[config.mk]
export PLATFORM = asap7
export DESIGN_NAME = regfile_wb_sched
export DESIGN_NICKNAME = d
export VERILOG_FILES = /design/src/rtl/y86_regs_pkg.sv /design/src/rtl/regfile_wb_sched.sv
export SDC_FILE = /design/constraint.sdc
export NUM_CORES = 1
export LEC_CHECK = 0
export BUFFER_PORTS_ARGS = -buffer_cell BUFx2_ASAP7_75t_R
export CAP_MARGIN = 20
export CORE_UTILIZATION = 53
export CORNER = BC
export CTS_CLUSTER_SIZE = 40
export DETAILED_ROUTE_END_ITERATION = 7
export PLACE_DENSITY = 0.85
export SLEW_MARGIN = 20
export SYNTH_ARGS = -nofsm -noshare
export SYNTH_HDL_FRONTEND = slang
export SYNTH_SLANG_ARGS = --single-unit
export TNS_END_PERCENT = 100
[constraint.sdc]
# times in ps, capacitances in fF
create_clock -name clk -period 220 [get_ports clk]
set_input_delay 33 -clock clk [delete_from_list [all_inputs] [get_ports clk]]
set_output_delay 33 -clock clk [all_outputs]
set_load 1 [all_outputs]
[src/rtl/y86_regs_pkg.sv]
// Y86-64 register IDs and write-back scheduler state encoding.
package y86_regs_pkg;

    localparam logic [3:0] REG_RAX  = 4'h0;
    localparam logic [3:0] REG_RCX  = 4'h1;
    localparam logic [3:0] REG_RDX  = 4'h2;
    localparam logic [3:0] REG_RBX  = 4'h3;
    localparam logic [3:0] REG_RSP  = 4'h4;
    localparam logic [3:0] REG_RBP  = 4'h5;
    localparam logic [3:0] REG_RSI  = 4'h6;
    localparam logic [3:0] REG_RDI  = 4'h7;
    localparam logic [3:0] REG_R8   = 4'h8;
    localparam logic [3:0] REG_R9   = 4'h9;
    localparam logic [3:0] REG_R10  = 4'hA;
    localparam logic [3:0] REG_R11  = 4'hB;
    localparam logic [3:0] REG_R12  = 4'hC;
    localparam logic [3:0] REG_R13  = 4'hD;
    localparam logic [3:0] REG_R14  = 4'hE;
    localparam logic [3:0] REG_NONE = 4'hF;

    typedef enum logic {
        IDLE   = 1'b0,
        SECOND = 1'b1
    } wb_state_t;

endpackage

[src/rtl/regfile_wb_sched.sv]
// Serialises a dual-destination write-back into single-port register-file writes
// and tracks which registers still have an accepted write in flight.
//
// state  | meaning
// IDLE   | ready for a request; presents the first/only write of the last accept
// SECOND | presenting-next the held E write; no request accepted
module regfile_wb_sched
    import y86_regs_pkg::*;
#(
    parameter int DATA_W = 64,
    parameter int NREG   = 15
) (
    input  logic              clk,
    input  logic              rst_n,
    input  logic              wb_valid,
    output logic              wb_ready,
    input  logic [3:0]        dstE,
    input  logic [DATA_W-1:0] valE,
    input  logic [3:0]        dstM,
    input  logic [DATA_W-1:0] valM,
    output logic              wr_en,
    output logic [3:0]        wr_addr,
    output logic [DATA_W-1:0] wr_data,
    output logic [NREG-1:0]   pending
);

    wb_state_t         r_state;
    wb_state_t         w_state_nxt;
    logic [3:0]        r_hold_addr;
    logic [DATA_W-1:0] r_hold_data;
    logic              r_wr_en;
    logic [3:0]        r_wr_addr;
    logic [DATA_W-1:0] r_wr_data;
    logic [NREG-1:0]   r_pending;

    logic              w_accept;
    logic              w_e_vld;
    logic              w_m_vld;
    logic              w_hold_load;
    logic              w_wr_en_nxt;
    logic [3:0]        w_wr_addr_nxt;
    logic [DATA_W-1:0] w_wr_data_nxt;
    logic [3:0]        w_set_a;
    logic [3:0]        w_set_b;
    logic [NREG-1:0]   w_set_mask;
    logic [NREG-1:0]   w_clr_mask;

    assign wb_ready = rst_n && (r_state == IDLE);
    assign w_accept = wb_valid && wb_ready;
    assign w_e_vld  = (dstE != REG_NONE);
    assign w_m_vld  = (dstM != REG_NONE);

    always_comb begin
        w_state_nxt   = r_state;
        w_hold_load   = 1'b0;
        w_wr_en_nxt   = 1'b0;
        w_wr_addr_nxt = REG_NONE;
        w_wr_data_nxt = '0;
        w_set_a       = REG_NONE;
        w_set_b       = REG_NONE;
        case (r_state)
            IDLE: begin
                if (w_accept) begin
                    if (w_m_vld) begin
                        // M goes first; an E aimed at the same register is dropped (valM wins)
                        w_wr_en_nxt   = 1'b1;
                        w_wr_addr_nxt = dstM;
                        w_wr_data_nxt = valM;
                        w_set_a       = dstM;
                        if (w_e_vld && (dstE != dstM)) begin
                            w_hold_load = 1'b1;
                            w_set_b     = dstE;
                            w_state_nxt = SECOND;
                        end
                    end else if (w_e_vld) begin
                        w_wr_en_nxt   = 1'b1;
                        w_wr_addr_nxt = dstE;
                        w_wr_data_nxt = valE;
                        w_set_a       = dstE;
                    end
                end
            end
            SECOND: begin
                w_wr_en_nxt   = 1'b1;
                w_wr_addr_nxt = r_hold_addr;
                w_wr_data_nxt = r_hold_data;
                w_state_nxt   = IDLE;
            end
            default: w_state_nxt = IDLE;
        endcase
    end

    always_comb begin
        w_set_mask = '0;
        w_clr_mask = '0;
        for (int r = 0; r < NREG; r++) begin
            if ((w_set_a == 4'(r)) || (w_set_b == 4'(r))) w_set_mask[r] = 1'b1;
            if (r_wr_en && (r_wr_addr == 4'(r)))          w_clr_mask[r] = 1'b1;
        end
    end

    always_ff @(posedge clk) begin
        if (!rst_n) begin
            r_state     <= IDLE;
            r_hold_addr <= REG_NONE;
            r_hold_data <= '0;
            r_wr_en     <= 1'b0;
            r_wr_addr   <= REG_NONE;
            r_wr_data   <= '0;
            r_pending   <= '0;
        end else begin
            r_state   <= w_state_nxt;
            r_wr_en   <= w_wr_en_nxt;
            r_wr_addr <= w_wr_addr_nxt;
            r_wr_data <= w_wr_data_nxt;
            // set after clear so a re-write of the register being committed stays pending
            r_pending <= (r_pending & ~w_clr_mask) | w_set_mask;
            if (w_hold_load) begin
                r_hold_addr <= dstE;
                r_hold_data <= valE;
            end
        end
    end

    assign wr_en   = r_wr_en;
    assign wr_addr = r_wr_addr;
    assign wr_data = r_wr_data;
    assign pending = r_pending;

endmodule

==> impl_metrics.env, run 1 <==
export IMPL_critical_path_class="reg -> reg"
export IMPL_power_density_nw_per_um2=20660
export IMPL_regToRegSetupSlack_ps=19
export IMPL_synth_top_cells_by_area="DFFHQNx1, AO222x2, OA211x2"
export IMPL_synth_area_per_cell_um2=0.1325
export IMPL_period_needed_ps=201.1
export IMPL_ir_drop_uv=7701
export IMPL_min_path_cells=3
export IMPL_cp_max_fo=37
export IMPL_grt_pass1_wl_um=3505
export IMPL_ff2ff_path_depth=6
export IMPL_ys_seq_elements=153
export IMPL_ys_warn_count=1
export IMPL_hold_viol_final=0
export IMPL_clk_latency_ps=62
export IMPL_setup_slack_ps=18.86
export IMPL_grt_pass1_vias=7393
export IMPL_intPower_w=0.002081
export IMPL_pwr_share_seq_pct=42.1
export IMPL_tritoncts="built"
export IMPL_min_to="wr_data[45]$_SDFF_PN0_"
export IMPL_finalClockSkew_ps=3.086
export IMPL_worstReg2RegStart="r_state$_SDFF_PN0_"
export IMPL_grt_max_degree=103
export IMPL_cp_required_ps=277
export IMPL_post_route_util_pct=71.85
export IMPL_tightest_slew_ps=192.2
export IMPL_drc=0
export IMPL_synth_top_area_share_pct=44.60
export IMPL_cts_max_path_buffers=2
export IMPL_p_comb_share_pct=15.5
export IMPL_portBuffers=223
export IMPL_syn_nets=894
export IMPL_final_common_cell="BUFx2"
export IMPL_ys_types=29
export IMPL_max_slew_margin_rel_pct=39.93
export IMPL_async_flop_share_pct=0
export IMPL_ios=224
export IMPL_routed_via_density=6.896
export IMPL_place_congestion=0.5474
export IMPL_htreeDepth=4
export IMPL_grt_use_total_pct=10.84
export IMPL_pre_cts_ws_ps=5.746
export IMPL_synth_adder_area_share_pct=0
export IMPL_crit_path_start_kind="flip-flop"
export IMPL_yosys_area_share_simple_pct=18.36
export IMPL_fin_crit_sh_pct=91.43
export IMPL_die_y_um=15.74
export IMPL_drtIter0Drc=316
export IMPL_area_growth_pct=32.47
export IMPL_die_w_um=15.74
export IMPL_leakagePower_nw=89.38
export IMPL_cts_inserted_buffers=17
export IMPL_drtAntennaViolNets=0
export IMPL_syn_inst=755
export IMPL_rows=50
export IMPL_timing_rr_end="wr_data[19]$_SDFF_PN0_"
export IMPL_overflow=0
export IMPL_final_cell_mix="BUFx2, INVx1, DFFHQNx1, AND2x2, OA211x2"
export IMPL_netlist_top_cell_by_area="DFFHQNx1"
export IMPL_power_switching_w=0.0006568
export IMPL_drt_pass1_iterations=4
export IMPL_antenna_cells=0
export IMPL_wl_per_cell_um=1.987
export IMPL_die_area_um2=247.7
export IMPL_endpoint_kind="flip-flop"
export IMPL_rsz0062_at_grt="no"
export IMPL_core_um2=184.4
export IMPL_cts_root_buf="BUFx4"
export IMPL_slew_viol_final=0
export IMPL_max_cap_violations=0
export IMPL_synth_comb_area_leader="compound AO/OA/AOI/OAI gates"
export IMPL_arrival_ps=258
export IMPL_fmax_mhz=4972
export IMPL_syn_cell_area_um2=100.0
export IMPL_swShare_pct=23.99
export IMPL_clkPwrFrac_pct=42.4
export IMPL_synth_compound_area_share_pct=24.69
export IMPL_post_dp_hpwl_um=1593
export IMPL_status="completed"
export IMPL_fin_setup_tns_ps=0
export IMPL_hold_ws_ps=1.862
export IMPL_synth_main_ff_cell="DFFHQNx1"
export IMPL_yosysSeqAreaShare_pct=44.60
export IMPL_vias=8289
export IMPL_cts_resized=0
export IMPL_clock_sinks=153
export IMPL_clkTransAtPathRegs_ps=12
export IMPL_worstHoldStart="valE[45]"
export IMPL_finalWirelength_um=2388
export IMPL_nets=1229
export IMPL_setup_viol=0
export IMPL_drive_gt1_share_pct=63.88
export IMPL_synth_xor_area_share_pct=0.6413
export IMPL_min_path_type="in -> reg"
export IMPL_start_util_pct=54.24
## metal layers
layer,wire length [µm],vias to the layer above,track usage (%)
M1,-,3246,-
M2,821,4215,24.80
M3,1119,691,20.29
M4,325,137,4.375
M5,122,0,3.850
M6,0,0,0
M7,0,-,0
## what timing repair did
item	4_1_cts	5_1_grt
hold buffers	37	83
endpoints found under the hold margin	24	49
setup buffers	0	0
## per-stage QoR
stage,power (W),instances,instance area (µm²)
floorplan,0.001443,755,100.0
global placement,0.001549,1051,117.3
detailed placement,0.001552,1051,117.3
CTS,0.002706,1119,126.5
global route,0.002794,1202,132.5
finish,0.002737,1202,132.5
## Yosys cell counts (2+ instances only)
library cell and n:
AO21x1 17, OR5x1 6, XOR2x2 4, NAND3x2 2
DFFHQNx1 153, AO22x1 2, BUFx2 39, OR3x1 2
NOR2x1 3, OA211x2 68, BUFx6f 10, AO222x2 64
INVx1 158, BUFx3 5, NAND2x1 16, OR2x2 64
AND3x1 25, OA21x2 17, AND2x2 78, AOI21x1 7
AO32x1 7
## sequential cells by signal (all words and copies together) (netlist names)
register     flops
wr_addr          4
r_hold_data     64
r_state          1
wr_data         64
pending         15
wr_en            1
r_hold_addr      4
## power groups by stage
stage / combinational [W] / clock (W) / sequential (W)
after detailed placement: 0.000368 / 0 / 0.00118
after floorplan: 0.000262 / 0 / 0.00118
final: 0.000424 / 0.00116 / 0.00115
after CTS: 0.000385 / 0.00117 / 0.00115
after global routing: 0.000440 / 0.00120 / 0.00115
after global placement: 0.000366 / 0 / 0.00118
## cells by family after synthesis
kind of cell | after synthesis
buffers and inverters | 213
and+or+nand+nor | 201
AOI/OAI and AO/OA | 184
DFF | 153
xor gates and xnor gates | 4
## area by class of cell
type	count	area, µm²
inverters	159	6.969
well taps	100	2.916
flip-flops and latches	153	44.61
clock buffers	23	5.263
clock inverters	8	1.210
multi-input cells	389	43.71
fillers	822	51.92
repair buffers	370	27.83
## critical path: stages, from the launching register on
cell and delay (ps):
DFFHQNx1 50, NAND3x2 18, NOR2x2 16, BUFx6f 21, AO222x2 43, BUFx2 14, AND2x2 13
## how the worst max path moves through the flow
stage,cells past startpoint,from,end
floorplan,8,dstM[3],r_hold_data[56]$_SDFFE_PN0P_
global placement,7,dstM[1],r_hold_data[53]$_SDFFE_PN0P_
detailed placement,7,dstM[1],r_hold_data[57]$_SDFFE_PN0P_
CTS,6,r_state$_SDFF_PN0_,wr_data[1]$_SDFF_PN0_
global route,6,r_state$_SDFF_PN0_,wr_data[15]$_SDFF_PN0_
finish,6,r_state$_SDFF_PN0_,wr_data[19]$_SDFF_PN0_
Power figures use the tool's default switching activity.
==> inputs of run 2 (changes only) <==
--- a/config.mk
+++ b/config.mk
@@ -5,12 +5,14 @@
 export SDC_FILE = /design/constraint.sdc
 export NUM_CORES = 1
 export LEC_CHECK = 0
+export ABC_AREA = 1
 export BUFFER_PORTS_ARGS = -buffer_cell BUFx2_ASAP7_75t_R
 export CAP_MARGIN = 20
-export CORE_UTILIZATION = 53
+export CORE_UTILIZATION = 54
 export CORNER = BC
 export CTS_CLUSTER_SIZE = 40
 export DETAILED_ROUTE_END_ITERATION = 7
+export GPL_TIMING_DRIVEN = 0
 export PLACE_DENSITY = 0.85
 export SLEW_MARGIN = 20
 export SYNTH_ARGS = -nofsm -noshare
==> impl_metrics.env, run 2 <==
export IMPL_syn_inst=837
export IMPL_synth_common_cells="OA21x2, INVx1, DFFHQNx1"
export IMPL_hold_ws_ps=3.871
export IMPL_netlist_top_cell_by_area="DFFHQNx1"
export IMPL_cts_inserted_buffers=17
export IMPL_critPathBufInv=2
export IMPL_die_y_um=15.92
export IMPL_portBuffers=218
export IMPL_final_cell_mix="BUFx2, OA21x2, INVx1, DFFHQNx1, AO32x1"
export IMPL_tritoncts="built"
export IMPL_ys_types=23
export IMPL_ys_warn_count=1
export IMPL_die_area_um2=253.4
export IMPL_fin_crit_sh_pct=86.46
export IMPL_fin_setup_tns_ps=0
export IMPL_cts_resized=0
export IMPL_rsz0062_at_grt="no"
export IMPL_max_stage_delay_ps=49
export IMPL_synth_top_area_share_pct=42.64
export IMPL_dp_cells=1157
export IMPL_max_slew_margin_rel_pct=77.66
export IMPL_setup_viol=0
export IMPL_yosys_area_share_simple_pct=12.07
export IMPL_drive_gt1_share_pct=59.06
export IMPL_synth_main_ff_cell="DFFHQNx1"
export IMPL_routed_via_density=6.789
export IMPL_period_needed_ps=190.2
export IMPL_critPathSlowestCell="DFFHQNx1"
export IMPL_clkTransAtPathRegs_ps=13
export IMPL_cp_required_ps=268
export IMPL_wl_per_cell_um=2.040
export IMPL_area_growth_pct=37.95
export IMPL_cts_max_path_buffers=2
export IMPL_synth_xor_area_share_pct=1.073
export IMPL_synth_comb_area_leader="compound AO/OA/AOI/OAI gates"
export IMPL_rows=51
export IMPL_final_common_cell="BUFx2"
export IMPL_antenna_cells=0
export IMPL_nets=1406
export IMPL_core_um2=191.1
export IMPL_hold_viol_final=0
export IMPL_overflow=0
export IMPL_placed_cell_area_um2=123.5
export IMPL_critical_path_class="reg -> reg"
export IMPL_synth_area_per_cell_um2=0.1250
export IMPL_yosysSeqAreaShare_pct=42.64
export IMPL_critPathTopFamily="buffers and inverters"
export IMPL_hold_buffers=190
export IMPL_ios=224
export IMPL_drtIter0Drc=242
export IMPL_finalClockSkew_ps=3.561
export IMPL_syn_cell_area_um2=104.6
export IMPL_arrival_ps=239
export IMPL_drt_pass1_iterations=3
export IMPL_drtAntennaViolNets=0
export IMPL_stdcell_count=1382
export IMPL_cts_setup_buffers=0
export IMPL_htreeDepth=4
export IMPL_ys_seq_elements=153
export IMPL_synth_adder_area_share_pct=0
export IMPL_cts_root_buf="BUFx4"
export IMPL_status="completed"
export IMPL_fmax_mhz=5257
export IMPL_design_area_um2=144.3
export IMPL_max_cap_violations=0
export IMPL_clk_latency_ps=63
export IMPL_place_congestion=0.5861
export IMPL_min_path_type="in -> reg"
export IMPL_synth_most_common_cell="OA21x2"
export IMPL_async_flop_share_pct=0
export IMPL_crit_path_start_kind="flip-flop"
export IMPL_crit_path_frequent_cell="AOI21x1"
export IMPL_synth_top_cells_by_area="DFFHQNx1, OA21x2, AO32x1"
export IMPL_slew_viol_final=0
export IMPL_endpoint_kind="flip-flop"
export IMPL_start_util_pct=54.75
export IMPL_synth_compound_area_share_pct=32.72
export IMPL_power_density_nw_per_um2=19810
export IMPL_path_cells="NAND3x2 -> INVx1 -> BUFx2 -> OAI21x1 -> AOI21x1 -> AOI21x1"
export IMPL_drc=0
export IMPL_leakagePower_nw=93.83
export IMPL_finalWirelength_um=2819
export IMPL_syn_nets=976
export IMPL_post_dp_hpwl_um=1889
export IMPL_tightest_slew_ps=71.49
export IMPL_cp_max_fo=10
export IMPL_grt_max_degree=17
export IMPL_grt_use_total_pct=13.57
export IMPL_vias=9382
export IMPL_die_w_um=15.92
export IMPL_grt_pass1_wl_um=4334
export IMPL_clock_sinks=153
export IMPL_grt_pass1_vias=9175
export IMPL_ir_drop_uv=8186
run 2: layout make-up:
type	instances	area, µm²
clock buffers	25	5.657
fillers	859	46.77
plain buffers	64	5.103
inverters	158	6.926
clock inverters	7	1.108
multi-input cells	462	47.98
flip-flops and latches	153	44.61
well taps	102	2.974
repair buffers	411	29.96
run 2: routing by layer:
layer,global-route usage (%),wire (µm),part of all wire (%)
M7,0,0,0
M6,0,0,0
M5,5.193,162,5.7
M4,4.796,360,13
M3,28.62,1393,49
M2,27.47,904,32
run 2: cells by family (layout without fill, tap and decap cells):
logic type                count (synthesis)  after routing
AOI/OAI and AO/OA                       320            320
DFF                                     153            153
xor gates and xnor gates                  7              7
buffers and inverters                   222            665
and+or+nand+nor                         135            135
run 2: power breakdown:
part,switching (W),total (W),internal [W]
clock network,0.000459,0.00121,0.000752
logic,0.000227,0.000497,0.000270
registers,0.0000205,0.00115,0.00113
total,0.000707,0.00286,0.00215
run 2: through the flow:
stage	utilization (%)	total power, W	setup slack (ps)
after global routing	75.52	0.002910	22.99
after detailed placement	64.62	0.001597	7.425
after floorplan	-	0.001476	37.30
after CTS	75.41	0.002852	30.05
final	75.52	0.002860	29.78
after global placement	64.62	0.001593	7.781
run 2: worst paths after layout:
path,from,end,slack [ps],cells after the start
max reg2reg,r_state$_SDFF_PN0_,pending[3]$_SDFF_PN0_,30,6
max,r_state$_SDFF_PN0_,pending[3]$_SDFF_PN0_,30,6
min,valM[22],wr_data[22]$_SDFF_PN0_,4,3
min reg2reg,r_hold_addr[2]$_SDFFE_PN1P_,r_hold_addr[2]$_SDFFE_PN1P_,36,1
run 2: worst register-to-register path, stage delays in order (launching register included):
cell,delay (ps)
DFFHQNx1,49
NAND3x2,21
INVx1,29
BUFx2,37
OAI21x1,19
AOI21x1,14
AOI21x1,10
==> inputs of run 3 (changes only) <==
--- a/config.mk
+++ b/config.mk
@@ -8,12 +8,13 @@
 export ABC_AREA = 1
 export BUFFER_PORTS_ARGS = -buffer_cell BUFx2_ASAP7_75t_R
 export CAP_MARGIN = 20
+export CORE_MARGIN = 2.5
 export CORE_UTILIZATION = 54
 export CORNER = BC
 export CTS_CLUSTER_SIZE = 40
 export DETAILED_ROUTE_END_ITERATION = 7
 export GPL_TIMING_DRIVEN = 0
-export PLACE_DENSITY = 0.85
+export PLACE_DENSITY = 0.82
 export SLEW_MARGIN = 20
 export SYNTH_ARGS = -nofsm -noshare
 export SYNTH_HDL_FRONTEND = slang
==> impl_metrics.env, run 3 (synthesis results as in run 2) <==
export IMPL_drt_pass1_iterations=4
export IMPL_setup_viol=0
export IMPL_fin_crit_sh_pct=85.74
export IMPL_wl_m4_um=400
export IMPL_vias=9302
export IMPL_htreeDepth=4
export IMPL_cp_max_fo=10
export IMPL_nets=1406
export IMPL_final_cell_mix="BUFx2, OA21x2, INVx1, DFFHQNx1, AO32x1"
export IMPL_clk_latency_ps=63
export IMPL_drtAntennaViolNets=0
export IMPL_rsz0062_at_grt="no"
export IMPL_die_w_um=18.92
export IMPL_crit_path_start_kind="flip-flop"
export IMPL_grt_pass1_wl_um=4696
export IMPL_rows=50
export IMPL_max_cap_violations=0
export IMPL_route_m3_wl_um=1474
export IMPL_tritoncts="built"
export IMPL_die_area_um2=357.9
export IMPL_power_density_nw_per_um2=19360
export IMPL_cts_inserted_buffers=17
export IMPL_arrival_ps=237
export IMPL_hold_viol_final=0
export IMPL_die_y_um=18.92
export IMPL_cp_required_ps=268
export IMPL_drc=0
export IMPL_clkTransAtPathRegs_ps=12
export IMPL_core_um2=187.4
export IMPL_endpoint_kind="flip-flop"
export IMPL_overflow=0
export IMPL_fin_setup_tns_ps=0
export IMPL_finalClockSkew_ps=3.856
export IMPL_clock_sinks=153
export IMPL_grt_use_total_pct=10.19
export IMPL_portBuffers=218
export IMPL_finalWirelength_um=3111
export IMPL_min_path_type="in -> reg"
export IMPL_start_util_pct=55.84
export IMPL_drive_gt1_share_pct=59.03
export IMPL_place_congestion=0.5753
export IMPL_highest_layer="M5"
export IMPL_period_needed_ps=188.6
export IMPL_slew_viol_final=0
export IMPL_cts_root_buf="BUFx4"
export IMPL_critical_path_class="reg -> reg"
export IMPL_leakagePower_nw=93.31
export IMPL_ir_drop_uv=8099
export IMPL_routedLengthm2_um=1007
export IMPL_ios=224
export IMPL_area_growth_pct=37.03
export IMPL_grt_pass1_vias=9007
export IMPL_antenna_cells=0
export IMPL_post_route_util_pct=76.52
export IMPL_grt_max_degree=17
export IMPL_routed_via_density=6.745
export IMPL_fillers=892
export IMPL_post_dp_hpwl_um=2219
export IMPL_cts_max_path_buffers=2
export IMPL_max_slew_margin_rel_pct=78.02
export IMPL_tightest_slew_ps=70.34
export IMPL_status="completed"
export IMPL_final_common_cell="BUFx2"
export IMPL_wl_per_cell_um=2.256
export IMPL_fmax_mhz=5301
export IMPL_drtIter0Drc=237
==> run 3: cell count changes in the layout (fill, tap and decap cells not counted), sizes merged <==
cell and delta:
CKINVDC -2, INV +1
==> run 3: critical path, stage by stage (launching register included) <==
cell      delay, ps
DFFHQNx1         49
NAND3x2          20
INVx1            28
BUFx2            35
OAI21x1          17
AOI21x1          13
AOI21x1          10
==> run 3: cell type report <==
type	instances	area [µm²]	share of cell area [%]
multi-input cells	462	47.98	33.47
flip-flops and latches	153	44.61	31.12
repair buffers	411	29.96	20.90
inverters	158	6.926	4.831
clock buffers	25	5.336	3.722
plain buffers	64	5.103	3.559
well taps	100	2.916	2.034
clock inverters	6	0.5249	0.3661
==> run 3: worst paths after layout <==
kind                                                   from                           to  slack (ps)  cells past startpoint
worst min register to register  r_hold_addr[2]$_SDFFE_PN1P_  r_hold_addr[2]$_SDFFE_PN1P_          36                      1
worst max register to register           r_state$_SDFF_PN0_        pending[3]$_SDFF_PN0_          31                      6
worst min-delay path                               valM[16]       wr_data[16]$_SDFF_PN0_           1                      3
worst max-delay path                     r_state$_SDFF_PN0_        pending[3]$_SDFF_PN0_          31                      6
==> run 3: report_power, final <==
group | switching (W) | internal, W | total, W
clock | 0.000430 | 0.000695 | 0.00113
combinational | 0.000228 | 0.000270 | 0.000498
sequential | 0.0000204 | 0.00113 | 0.00115
total | 0.000678 | 0.00210 | 0.00278
==> run 3: repair_timing <==
action / 4_1_cts / 5_1_grt
hold buffers: 188 / 5
hold endpoints to repair: 130 / 5
setup buffers: 0 / 0
gates resized for setup: 0 / 0
==> run 3: per-layer routing <==
metal | up-vias | track usage (%)
M1 | 3646 | -
M2 | 4733 | 19.31
M3 | 748 | 20.58
M4 | 175 | 5.118
M5 | 0 | 4.821
M6 | 0 | 0
M7 | - | 0
==> run 3: stage by stage <==
stage / power, W / instances / hold WS, ps / cell area, µm² / setup slack [ps]
2_1_floorplan: 0.001476 / 837 / 35.23 / 104.6 / 37.30
3_3_place_gp: 0.001594 / 1155 / 35.95 / 123.4 / 7.651
4_1_cts: 0.002772 / 1374 / 0.04279 / 143.0 / 33.00
6_report: 0.002775 / 1379 / 1.438 / 143.4 / 31.36
3_5_place_dp: 0.001597 / 1155 / 36.22 / 123.4 / 7.179
5_1_grt: 0.002831 / 1379 / 0.009402 / 143.4 / 25.60
